This design was run with a modified .lib file in place of the original IHP SG13G2 PDK's. Gate delays, capacitances and power were changed (see the excerpt below), so these are not the results of the original IHP SG13G2. The PDK's .lef, .gds and wire RC files are unchanged.

## src/rtl/gal_sop_sched.sv

```systemverilog
// Time-multiplexed sum-of-products evaluator: one shared product-term engine
// scores one product per cycle across NOUT outputs against a captured input vector.
module gal_sop_sched #(
  parameter int WIDTH = 4,
  parameter int DEPTH = 4,
  parameter int NOUT  = 2,
  parameter logic [NOUT*((DEPTH > 0) ? DEPTH : 1)*2*WIDTH-1:0] TABLE = '0
) (
  input  logic             clk,
  input  logic             rst,
  input  logic             start,
  input  logic [WIDTH-1:0] a,
  output logic             busy,
  output logic             done,
  output logic [NOUT-1:0]  y,
  output logic [7:0]       neval
);

  localparam int DP = (DEPTH > 0) ? DEPTH : 1;
  localparam int OW = (NOUT > 1) ? $clog2(NOUT) : 1;
  localparam int PW = (DP > 1) ? $clog2(DP) : 1;
  localparam int SW = 2 * WIDTH;

  typedef enum logic [1:0] {
    ST_IDLE,
    ST_EVAL,
    ST_DONE
  } state_t;

  state_t           state_reg;
  logic [WIDTH-1:0] a_q_reg;
  logic [OW-1:0]    o_reg;
  logic [PW-1:0]    p_reg;
  logic [7:0]       cnt_reg;
  logic [NOUT-1:0]  work_reg;

  logic [SW-1:0]    slice;
  logic [WIDTH-1:0] field_ok;
  logic             hit;
  logic             advance;
  logic             last_o;
  logic [7:0]       cnt_next;
  logic [NOUT-1:0]  work_next;

  // Table slice for the product currently being scored.
  always_comb begin
    slice = '0;
    if (DEPTH > 0) begin
      slice = TABLE[(int'(o_reg) * DEPTH + int'(p_reg)) * SW +: SW];
    end
  end

  // Field codes: 00 unused, 01 inverted, 10 true, 11 forces the product false.
  for (genvar gi = 0; gi < WIDTH; gi++) begin : g_field
    always_comb begin
      case (slice[2*gi +: 2])
        2'b00:   field_ok[gi] = 1'b1;
        2'b01:   field_ok[gi] = ~a_q_reg[gi];
        2'b10:   field_ok[gi] = a_q_reg[gi];
        default: field_ok[gi] = 1'b0;
      endcase
    end
  end

  assign hit      = (DEPTH > 0) && (&field_ok);
  assign advance  = (DEPTH == 0) || hit || (p_reg == PW'(DP - 1));
  assign last_o   = (o_reg == OW'(NOUT - 1));
  assign cnt_next = (cnt_reg == 8'hFF) ? 8'hFF : cnt_reg + 8'd1;

  always_comb begin
    work_next        = work_reg;
    work_next[o_reg] = hit;
  end

  always_ff @(posedge clk) begin
    if (rst) begin
      state_reg <= ST_IDLE;
      a_q_reg   <= '0;
      o_reg     <= '0;
      p_reg     <= '0;
      cnt_reg   <= '0;
      work_reg  <= '0;
      busy      <= 1'b0;
      done      <= 1'b0;
      y         <= '0;
      neval     <= '0;
    end else begin
      done <= 1'b0;
      case (state_reg)
        ST_IDLE: begin
          if (start) begin
            a_q_reg   <= a;
            o_reg     <= '0;
            p_reg     <= '0;
            cnt_reg   <= '0;
            busy      <= 1'b1;
            state_reg <= ST_EVAL;
          end
        end
        ST_EVAL: begin
          cnt_reg  <= cnt_next;
          work_reg <= work_next;
          if (advance) begin
            p_reg <= '0;
            if (last_o) begin
              // Result is published as the DONE state is entered.
              y         <= work_next;
              neval     <= cnt_next;
              done      <= 1'b1;
              state_reg <= ST_DONE;
            end else begin
              o_reg <= o_reg + OW'(1);
            end
          end else begin
            p_reg <= p_reg + PW'(1);
          end
        end
        ST_DONE: begin
          busy      <= 1'b0;
          state_reg <= ST_IDLE;
        end
        default: begin
          busy      <= 1'b0;
          state_reg <= ST_IDLE;
        end
      endcase
    end
  end

endmodule

```

## config.mk

```make
export PLATFORM = ihp-sg13g2
export DESIGN_NAME = gal_sop_sched
export DESIGN_NICKNAME = d
export VERILOG_FILES = /design/src/rtl/gal_sop_sched.sv
export SDC_FILE = /design/constraint.sdc
export NUM_CORES = 1
export LEC_CHECK = 0
export ABC_AREA = 1
export BUFFER_PORTS_ARGS = -buffer_cell sg13g2_buf_1
export CAP_MARGIN = 0
export CORE_MARGIN = 20
export CORE_UTILIZATION = 40
export CTS_BUF_LIST = sg13g2_buf_8
export DETAILED_ROUTE_END_ITERATION = 7
export HOLD_SLACK_MARGIN = 0.05
export LIB_FILES = /design/modified/sg13g2_stdcell_typ_1p20V_25C.lib
export PLACE_DENSITY = 0.65
export SLEW_MARGIN = 20
export SYNTH_ARGS = -nofsm -noshare
export SYNTH_HDL_FRONTEND = slang
export SYNTH_SLANG_ARGS = --single-unit
```

## constraint.sdc

```tcl
create_clock -name clk -period 1.85 [get_ports clk]
set_clock_uncertainty 0.05 [all_clocks]
set_input_delay 0.2775 -clock clk [delete_from_list [all_inputs] [get_ports clk]]
set_output_delay 0.2775 -clock clk [all_outputs]
set_load 0.05 [all_outputs]
```

## ihp-sg13g2_excerpts/config.mk

```make
# Some lines of ihp-sg13g2/config.mk
# The design's config.mk overrides what is set with ?=.
export DONT_USE_CELLS += \
sg13g2_lgcp_1 \
sg13g2_sighold \
sg13g2_slgcp_1 \
sg13g2_dfrbp_2
export IO_PLACER_V ?= Metal2
export IO_PLACER_H ?= Metal3
export MIN_ROUTING_LAYER    ?= Metal2
export MAX_ROUTING_LAYER    ?= Metal5
```

## ihp-sg13g2_excerpts/tech.lef

```lef
# Some lines of ihp-sg13g2/lef/sg13g2_tech.lef
LAYER Metal2
  TYPE ROUTING ;
  DIRECTION VERTICAL ;
  PITCH 0.48 ;
  WIDTH 0.20 ;
END Metal2
LAYER Metal3
  TYPE ROUTING ;
  DIRECTION HORIZONTAL ;
  PITCH 0.42 ;
  WIDTH 0.20 ;
END Metal3
LAYER Metal4
  TYPE ROUTING ;
  DIRECTION VERTICAL ;
  PITCH 0.48 ;
  WIDTH 0.20 ;
END Metal4
LAYER Metal5
  TYPE ROUTING ;
  DIRECTION HORIZONTAL ;
  PITCH 0.42 ;
  WIDTH 0.20 ;
END Metal5
# Some lines of ihp-sg13g2/lef/sg13g2_stdcell.lef
SITE CoreSite
  CLASS CORE ;
  SIZE 0.48 BY 3.78 ;
END CoreSite
```

## ihp-sg13g2_excerpts/setRC.tcl

```tcl
# Some lines of ihp-sg13g2/setRC.tcl
# kohm/um and pF/um, for estimates until the routed wires are extracted.
set_layer_rc -layer Metal2 -resistance 2.53519E-03 -capacitance 1.69121E-04
set_layer_rc -layer Metal3 -resistance 1.54329E-03 -capacitance 1.82832E-04
set_layer_rc -layer Metal4 -resistance 6.31424E-04 -capacitance 1.66454E-04
set_layer_rc -layer Metal5 -resistance 6.84051E-04 -capacitance 8.57431E-05
set_wire_rc -signal -resistance 2.07259E-03 -capacitance 1.73072E-04
set_wire_rc -clock -resistance 2.48603E-03 -capacitance 1.44812E-04
```

## ihp-sg13g2_excerpts/modified/cells.lib

```liberty
/* Modified .lib (not the original IHP SG13G2 values) */
/* Excerpt of the modified library that the flow read. Cells: for some kinds of gate, the type with
   the most instances after synthesis. It also covers part of the worst setup path after layout.
   Delay tables are given for some arcs of that path, cut to the rows and columns near its slews and
   loads. Further tables are examples, with their first few index points only. Everything else is
   left out. */
/* /design/modified/sg13g2_stdcell_typ_1p20V_25C.lib (modified) */
library (sg13g2_stdcell_typ_1p20V_25C) {
  delay_model : table_lookup;
  capacitive_load_unit (1,pf);
  leakage_power_unit : "1pW";
  time_unit : "1ns";
  voltage_unit : "1V";
  input_threshold_pct_fall : 50;
  input_threshold_pct_rise : 50;
  nom_voltage : 1.2;
  output_threshold_pct_fall : 50;
  output_threshold_pct_rise : 50;
  slew_lower_threshold_pct_fall : 20;
  slew_lower_threshold_pct_rise : 20;
  slew_upper_threshold_pct_fall : 80;
  slew_upper_threshold_pct_rise : 80;
  power_lut_template (POWER_7x7ds1) {
    variable_1 : input_transition_time;
    variable_2 : total_output_net_capacitance;
  }
  lu_table_template (TIMING_DELAY_7x7ds1) {
    variable_1 : input_net_transition;
    variable_2 : total_output_net_capacitance;
  }
  power_lut_template (passive_POWER_7x1ds1) {
    variable_1 : input_transition_time;
  }
  cell (sg13g2_a21oi_1) {
    area : 9.072;
    cell_leakage_power : 83.5682;
    pin (Y) {
      direction : "output";
      function : "!((A1*A2)+B1)";
      timing () {
        related_pin : "A1";
        timing_sense : negative_unate;
        timing_type : combinational;
        cell_rise (TIMING_DELAY_7x7ds1) {
          index_1 ("0.0186, 0.0966, 0.174");
          index_2 ("0.001, 0.0234");
          values ( \
            "0.0394046, 0.150111", \
            "0.0610242, 0.177376", \
            "0.0728587, 0.2003" \
          );
        }
      }
      internal_power () {
        related_pin : "B1";
        rise_power (POWER_7x7ds1) {
          index_1 ("0.0186, 0.0966, 0.174");
          index_2 ("0.001, 0.0234");
          values ( \
            "0.00130082, 0.00156036", \
            "0.00126634, 0.00141601", \
            "0.00135567, 0.0013716" \
          );
        }
      }
    }
    pin (A1) {
      direction : "input";
      capacitance : 0.00367698;
    }
    pin (A2) {
      direction : "input";
      capacitance : 0.00372038;
    }
    pin (B1) {
      direction : "input";
      capacitance : 0.00351151;
    }
  }
  cell (sg13g2_and2_1) {
    area : 9.072;
    cell_leakage_power : 89.4465;
    pin (X) {
      direction : "output";
      function : "(A*B)";
      timing () {
        related_pin : "A";
        timing_sense : positive_unate;
        timing_type : combinational;
        cell_rise (TIMING_DELAY_7x7ds1) {
          index_1 ("0.0186, 0.0966");
          index_2 ("0.001, 0.0234, 0.039");
          values ( \
            "0.0689494, 0.140485, 0.185936", \
            "0.102427, 0.174975, 0.220347" \
          );
        }
      }
    }
    pin (A) {
      direction : "input";
      capacitance : 0.0022883;
    }
    pin (B) {
      direction : "input";
      capacitance : 0.00228251;
    }
  }
  cell (sg13g2_buf_1) {
    area : 7.2576;
    cell_leakage_power : 78.3251;
    pin (X) {
      direction : "output";
      function : "A";
      timing () {
        related_pin : "A";
        timing_sense : positive_unate;
        timing_type : combinational;
        cell_fall (TIMING_DELAY_7x7ds1) {
          index_1 ("0.0966, 0.174, 0.3294");
          index_2 ("0.0234, 0.039");
          values ( \
            "0.174827, 0.217815", \
            "0.201061, 0.244182", \
            "0.239344, 0.282349" \
          );
        }
      }
    }
    pin (A) {
      direction : "input";
      capacitance : 0.0026708;
    }
  }
  cell (sg13g2_dfrbpq_1) {
    area : 48.9888;
    cell_leakage_power : 270.573;
    pin (Q) {
      direction : "output";
      function : "IQ";
      timing () {
        related_pin : "CLK";
        timing_sense : non_unate;
        timing_type : rising_edge;
        cell_rise (TIMING_DELAY_7x7ds1) {
          index_1 ("0.0186, 0.0966");
          index_2 ("0.0234, 0.039, 0.0648");
          values ( \
            "0.172814, 0.2066, 0.262659", \
            "0.202568, 0.236445, 0.292224" \
          );
        }
      }
    }
    pin (CLK) {
      direction : "input";
      capacitance : 0.00332362;
      internal_power () {
        rise_power (passive_POWER_7x1ds1) {
          index_1 ("0.0186, 0.0966");
          values ( \
            "0.00883744, 0.0085284" \
          );
        }
      }
    }
    pin (D) {
      direction : "input";
      capacitance : 0.00170354;
    }
    pin (RESET_B) {
      direction : "input";
      capacitance : 0.00610399;
    }
    ff (IQ,IQN) {
      clear : "RESET_B'";
      clocked_on : "CLK";
      next_state : "D";
    }
  }
  cell (sg13g2_inv_1) {
    area : 5.4432;
    cell_leakage_power : 41.5821;
    pin (Y) {
      direction : "output";
      function : "!(A)";
      timing () {
        related_pin : "A";
        timing_sense : negative_unate;
        timing_type : combinational;
        cell_fall (TIMING_DELAY_7x7ds1) {
          index_1 ("0.0186, 0.0966, 0.174");
          index_2 ("0.001, 0.0234, 0.039");
          values ( \
            "0.0278373, 0.101007, 0.149251", \
            "0.0555579, 0.16499, 0.217675", \
            "0.0705695, 0.212653, 0.274641" \
          );
        }
      }
      internal_power () {
        related_pin : "A";
        rise_power (POWER_7x7ds1) {
          index_1 ("0.0186, 0.0966");
          index_2 ("0.001, 0.0234, 0.039");
          values ( \
            "0.00126025, 0.0016206, 0.00161564", \
            "0.00125987, 0.00142001, 0.00148363" \
          );
        }
      }
    }
    pin (A) {
      direction : "input";
      capacitance : 0.00338359;
    }
  }
  cell (sg13g2_nand2_1) {
    area : 7.2576;
    cell_leakage_power : 48.7474;
    pin (Y) {
      direction : "output";
      function : "!(A*B)";
    }
    pin (A) {
      direction : "input";
      capacitance : 0.00378057;
    }
    pin (B) {
      direction : "input";
      capacitance : 0.00390134;
    }
  }
  cell (sg13g2_nand3_1) {
    area : 9.072;
    pin (Y) {
      direction : "output";
      function : "!(A*B*C)";
      timing () {
        related_pin : "A";
        timing_sense : negative_unate;
        timing_type : combinational;
        cell_fall (TIMING_DELAY_7x7ds1) {
          index_1 ("0.0966, 0.174");
          index_2 ("0.001, 0.0234, 0.039");
          values ( \
            "0.0833047, 0.260497, 0.372809", \
            "0.10276, 0.302795, 0.417329" \
          );
        }
      }
    }
    pin (A) {
      direction : "input";
      capacitance : 0.0037725;
    }
    pin (B) {
      direction : "input";
      capacitance : 0.00394243;
    }
    pin (C) {
      direction : "input";
      capacitance : 0.00390271;
    }
  }
  cell (sg13g2_nor2_2) {
    area : 10.8864;
    cell_leakage_power : 77.9547;
    pin (Y) {
      direction : "output";
      function : "!(A+B)";
    }
    pin (A) {
      direction : "input";
      capacitance : 0.00586135;
    }
    pin (B) {
      direction : "input";
      capacitance : 0.00566036;
    }
  }
  cell (sg13g2_nor3_2) {
    area : 16.3296;
    pin (Y) {
      direction : "output";
      function : "!(A+B+C)";
      timing () {
        related_pin : "B";
        timing_sense : negative_unate;
        timing_type : combinational;
        cell_rise (TIMING_DELAY_7x7ds1) {
          index_1 ("0.174, 0.3294");
          index_2 ("0.001, 0.0468, 0.078");
          values ( \
            "0.145327, 0.454545, 0.647822", \
            "0.170544, 0.524546, 0.722553" \
          );
        }
      }
    }
    pin (A) {
      direction : "input";
      capacitance : 0.00581729;
    }
    pin (B) {
      direction : "input";
      capacitance : 0.00580932;
    }
    pin (C) {
      direction : "input";
      capacitance : 0.00562757;
    }
  }
  cell (sg13g2_o21ai_1) {
    area : 9.072;
    cell_leakage_power : 112.71;
    pin (Y) {
      direction : "output";
      function : "!((A1+A2)*B1)";
      timing () {
        related_pin : "A1";
        timing_sense : negative_unate;
        timing_type : combinational;
        cell_rise (TIMING_DELAY_7x7ds1) {
          index_1 ("0.0186, 0.0966");
          index_2 ("0.001, 0.0234, 0.039");
          values ( \
            "0.0929097, 0.310842, 0.460068", \
            "0.132534, 0.355884, 0.505504" \
          );
        }
      }
    }
    pin (A1) {
      direction : "input";
      capacitance : 0.00397843;
    }
    pin (A2) {
      direction : "input";
      capacitance : 0.00394191;
    }
    pin (B1) {
      direction : "input";
      capacitance : 0.00378736;
    }
  }
  cell (sg13g2_tiehi) {
    area : 7.2576;
    cell_leakage_power : 33.6783;
    pin (L_HI) {
      direction : "output";
      function : "1";
    }
  }
  cell (sg13g2_xnor2_1) {
    area : 14.5152;
    cell_leakage_power : 99.3312;
    pin (Y) {
      direction : "output";
      function : "!(A^B)";
      timing () {
        related_pin : "A";
        timing_sense : non_unate;
        timing_type : combinational;
        cell_rise (TIMING_DELAY_7x7ds1) {
          index_1 ("0.0186, 0.0966, 0.174");
          index_2 ("0.001, 0.0234");
          values ( \
            "0.0674512, 0.231155", \
            "0.101603, 0.271043", \
            "0.122819, 0.305495" \
          );
        }
      }
    }
    pin (A) {
      direction : "input";
      capacitance : 0.00584666;
    }
    pin (B) {
      direction : "input";
      capacitance : 0.00529184;
    }
  }
}
```

(results with the modified .lib)
The excerpt's cells in the synthesized netlist
Instances and area: a21oi_1 (number 36, area 326.6 um^2); inv_1 (number 27, area 147.0 um^2); dfrbpq_1 (number 24, area 1175.7 um^2); nand2_1 (number 14, area 101.6 um^2); and2_1 (number 6, area 54.4 um^2); xnor2_1 (number 4, area 58.1 um^2); nor2_2 (number 3, area 32.7 um^2); nand3_1 (number 3, area 27.2 um^2); o21ai_1 (number 2, area 18.1 um^2); buf_1 (number 2, area 14.5 um^2); nor3_2 (number 1, area 16.3 um^2); tiehi (number 1, area 7.3 um^2); types not in the excerpt (10) (number 13, area 121.6 um^2); all cells (number 136, area 2101.1 um^2).

Cell delays on the worst setup path of the routed design
Extracted parasitics: loads include the wires, and delays are computed at the effective capacitance, not at the whole load.

Path type: register to register. Launch clock arrival: 0.1867 ns.

Arc by arc: dfrbpq_1 (arc CLK->Q, transitions rise->rise, input wire delay 0.0000 ns, input slew 0.0363 ns, load 0.0300 pF, arc delay 0.1937 ns, arrival at the output 0.3804 ns); nand3_1 (arc A->Y, transitions rise->fall, input wire delay 0.0004 ns, input slew 0.0994 ns, load 0.0210 pF, arc delay 0.2429 ns, arrival at the output 0.6237 ns); nor3_2 (arc B->Y, transitions fall->rise, input wire delay 0.0001 ns, input slew 0.2356 ns, load 0.0164 pF, arc delay 0.2654 ns, arrival at the output 0.8892 ns); nand4_1 (arc A->Y, transitions rise->fall, input wire delay 0.0002 ns, input slew 0.2139 ns, load 0.0051 pF, arc delay 0.1762 ns, arrival at the output 1.0656 ns); buf_1 (arc A->X, transitions fall->fall, input wire delay 0.0001 ns, input slew 0.1428 ns, load 0.0272 pF, arc delay 0.2008 ns, arrival at the output 1.2665 ns); buf_1 (arc A->X, transitions fall->fall, input wire delay 0.0004 ns, input slew 0.1122 ns, load 0.0247 pF, arc delay 0.1837 ns, arrival at the output 1.4506 ns); a21oi_1 (arc A1->Y, transitions fall->rise, input wire delay 0.0002 ns, input slew 0.1025 ns, load 0.0055 pF, arc delay 0.0853 ns, arrival at the output 1.5362 ns); inv_1 (arc A->Y, transitions rise->fall, input wire delay 0.0000 ns, input slew 0.0686 ns, load 0.0045 pF, arc delay 0.0608 ns, arrival at the output 1.5970 ns); a21oi_1 (arc A1->Y, transitions fall->rise, input wire delay 0.0000 ns, input slew 0.0405 ns, load 0.0032 pF, arc delay 0.0568 ns, arrival at the output 1.6538 ns).

Arrival time: 1.6538 ns. Data required time: 1.8899 ns. Setup slack: 0.2360 ns.

(results with the modified .lib)
==> results_dict.tcl <==
set metrics [dict create \
    ff2ff_setup_slack_ns 0.24 \
    yosys_warnings 1 \
    clock_tree.root_cell "buf_8" \
    synth.distinct_cells 22 \
    drt_wl_total_um 2850 \
    wl_per_cell_um 15.49 \
    fillCellCount 289 \
    rows 18 \
    htree_levels 2 \
    netlist_area_mm2 0.002101 \
    critPathKind "reg2reg" \
    ir_drop_v 0.002481 \
    critPathSlowestCell "nor3_2" \
    grt_max_degree 9 \
    rr_worst_depth 8 \
    first_pass_iters 4 \
    grt_pass1_vias 930 \
    grt_pass1_wl_um 5018 \
    critPathMaxStageDelay_ns 0.27 \
    layout-drive-gt1-share 0.06522 \
    synth_area_leaders "dfrbpq_1 (56%), a21oi_1 (16%), inv_1 (7.0%), nand2_1 (4.8%), xnor2_1 (2.8%)" \
    route.metal3.wl_um 1236 \
    start_kind "flop" \
    clkTransAtPathRegs_ns 0.04 \
    startpoint "cnt_reg[0]" \
    finalCritPeriodShare 0.8724 \
    rsz0062_at_grt "false" \
    viasPerCell 4.777 \
    gr-usage-all-layers 0.03618 \
    drtIter0Drc 39 \
    dieHeight_um 112.5 \
    start_util 0.4289 \
    p_leak_nw 92.48 \
    p_per_area_mw_per_mm2 361.2 \
    ioPinCount 19 \
    synth-seq-area-share 0.5596 \
    cp.required_ns 1.89 \
    ant_nets 0 \
    die_area_mm2 0.01265 \
    nNetsFinal 193 \
    syn_inst 136 \
    clk_path_buf_depth 2 \
    endpoint_kind "flop" \
    taps 0 \
    drv_fanout 0 \
    hold_viol_final 0 \
    fp.dieW_um 112.5 \
    hold_path.class "reg2reg" \
    rr_endpoint "cnt_reg[3]" \
    crit_chain "nand3_1 -> nor3_2 -> nand4_1 -> buf_1 -> buf_1 -> a21oi_1 -> inv_1 -> a21oi_1" \
    areaGrowthSynthToFinish_pct 20.03 \
    drc 0 \
    status "finished, final reports clean" \
    drv_slew 0 \
    cts_buffers 5 \
    maxCapViolations 0 \
    final_area_mm2 0.002522 \
    place_area_mm2 0.002382 \
    grt-ovfl-total 0 \
    finalWorstPathRequiredPeriod_ns 1.614 \
    worstPathArrival_ns 1.65 \
    clock_sinks 24 \
    portBuffers 14 \
    worstMarginPinSlew_ns 0.2728 \
    ctsHoldBuffers 0 \
    cp_max_fo 8 \
    cts_tree "built" \
    num_antenna_cells 0 \
    syn_area_per_cell_um2 15.45 \
    clk_latency_ns 0.19 \
    setup_viol 0 \
    antenna_found_initial 0 \
    dp_hpwl_um 2260 \
    tns_ns 0 \
    slew_headroom 0.8912 \
    via_count 879 \
    crit_end "cnt_reg[3]" \
    core_area_mm2 0.004899 \
    gp_congestion 0.4531 \
    cts_resized 0 \
    fmax_mhz 619.6 \
    yosysTopAreaCellShare 0.5596 \
    synth_top_area_cell "dfrbpq_1" \
    wl_metal2_um 1608 \
    timing.rr.start "cnt_reg[0]" \
    ys_ff_latch 24 \
    wl_metal4_um 4 \
]
==> power breakdown <==
| part | total, mW | internal (mW) | switching [mW] |
|---|---|---|---|
| Combinational | 0.0609 | 0.0106 | 0.0502 |
| Sequential | 0.584 | 0.578 | 0.00643 |
| Clock | 0.266 | 0.129 | 0.136 |
| Total | 0.911 | 0.718 | 0.193 |
==> final cells by class <==
cell class	instances	area, um2	area share
Multi-Input combinational cell	77	707.6	0.2806
Sequential cell	24	1176	0.4662
Timing Repair Buffer	24	174.2	0.06906
Clock buffer	5	117.9	0.04676
Inverter	30	172.4	0.06835
Tie cell	24	174.2	0.06906
==> cells by family after synthesis <==
kind of cell / after synthesis / synth area share
buf+inv: 34 / 0.1002
other cells: 1 / 0.003454
flops: 24 / 0.5596
compound gates: 39 / 0.1701
xor+xnor: 4 / 0.02763
simple gates: 34 / 0.1390
==> placed cells by master (no fill, tap or decap), drive strengths merged <==
cell type / Yosys / routed
nor2: 6 / 6
buf: 4 / 29
a21oi: 36 / 36
nor2b: 1 / 1
and2: 6 / 6
nand4: 1 / 1
o21ai: 2 / 2
dfrbpq: 24 / 24
tiehi: 1 / 24
a21o: 1 / 1
nor3: 2 / 2
nand2b: 1 / 1
nand2: 14 / 14
xnor2: 4 / 4
nand3: 3 / 3
inv: 30 / 30
==> cells in the mapped netlist <==
| master | n |
|---|---|
| buf_4 | 1 |
| a21o_1 | 1 |
| a21oi_1 | 36 |
| nor2_2 | 3 |
| and2_1 | 6 |
| nor2b_1 | 1 |
| nor3_2 | 1 |
| tiehi | 1 |
| nor3_1 | 1 |
| nand2b_1 | 1 |
| buf_1 | 2 |
| dfrbpq_1 | 24 |
| o21ai_1 | 2 |
| nand3_1 | 3 |
| xnor2_1 | 4 |
| nor2_1 | 3 |
| inv_1 | 27 |
| nand4_1 | 1 |
| nand2_1 | 14 |
| inv_4 | 1 |
| inv_2 | 2 |
| buf_2 | 1 |
==> worst max-delay path: cells and delay by family (launching register included) <==
kind                   cells  cell delay [ns]
AND/OR/NAND/NOR            3             0.69
buffers and inverters      3             0.44
flip-flops                 1             0.19
AO/OA/AOI/OAI              2             0.15
==> timing repair <==
action	4_1_cts	5_1_grt
setup buffers	0	3
endpoints found under the hold margin	0	0
endpoints found under the setup margin	0	2
==> per-stage QoR <==
step	util	hold WS, ns	std cells	setup slack [ns]	power, mW
finish	0.5148	0.2014	184	0.2360	0.9110
global route	0.5148	0.2134	184	0.05108	0.9451
CTS	0.5104	0.2038	181	0.1764	0.9181
detailed placement	0.4863	0.1962	176	0.1868	0.6516
global placement	0.4863	0.1907	176	0.2822	0.6506
floorplan	-	0.1917	159	0.4896	0.6379
==> worst min path at each step <==
| stage | start | cells past startpoint | slack, ns | endpoint |
|---|---|---|---|---|
| 6_report | y[1] | 1 | 0.20 | y[1] |
| 5_1_grt | y[1] | 1 | 0.21 | y[1] |
| 4_1_cts | y[1] | 1 | 0.20 | y[1] |
| 3_5_place_dp | y[1] | 1 | 0.20 | y[1] |
| 3_3_place_gp | y[1] | 1 | 0.19 | y[1] |
| 2_1_floorplan | last_o | 2 | 0.19 | last_o |
==> routing by layer <==
| layer | global-route usage | part of all wire | vias up |
|---|---|---|---|
| Metal1 | - | - | 519 |
| Metal2 | 0.08859 | 0.56 | 358 |
| Metal3 | 0.05972 | 0.43 | 2 |
| Metal4 | 0 | 0.0014 | 0 |
| Metal5 | 0 | 0 | - |
No activity file was read; power rests on OpenSTA's default activity.
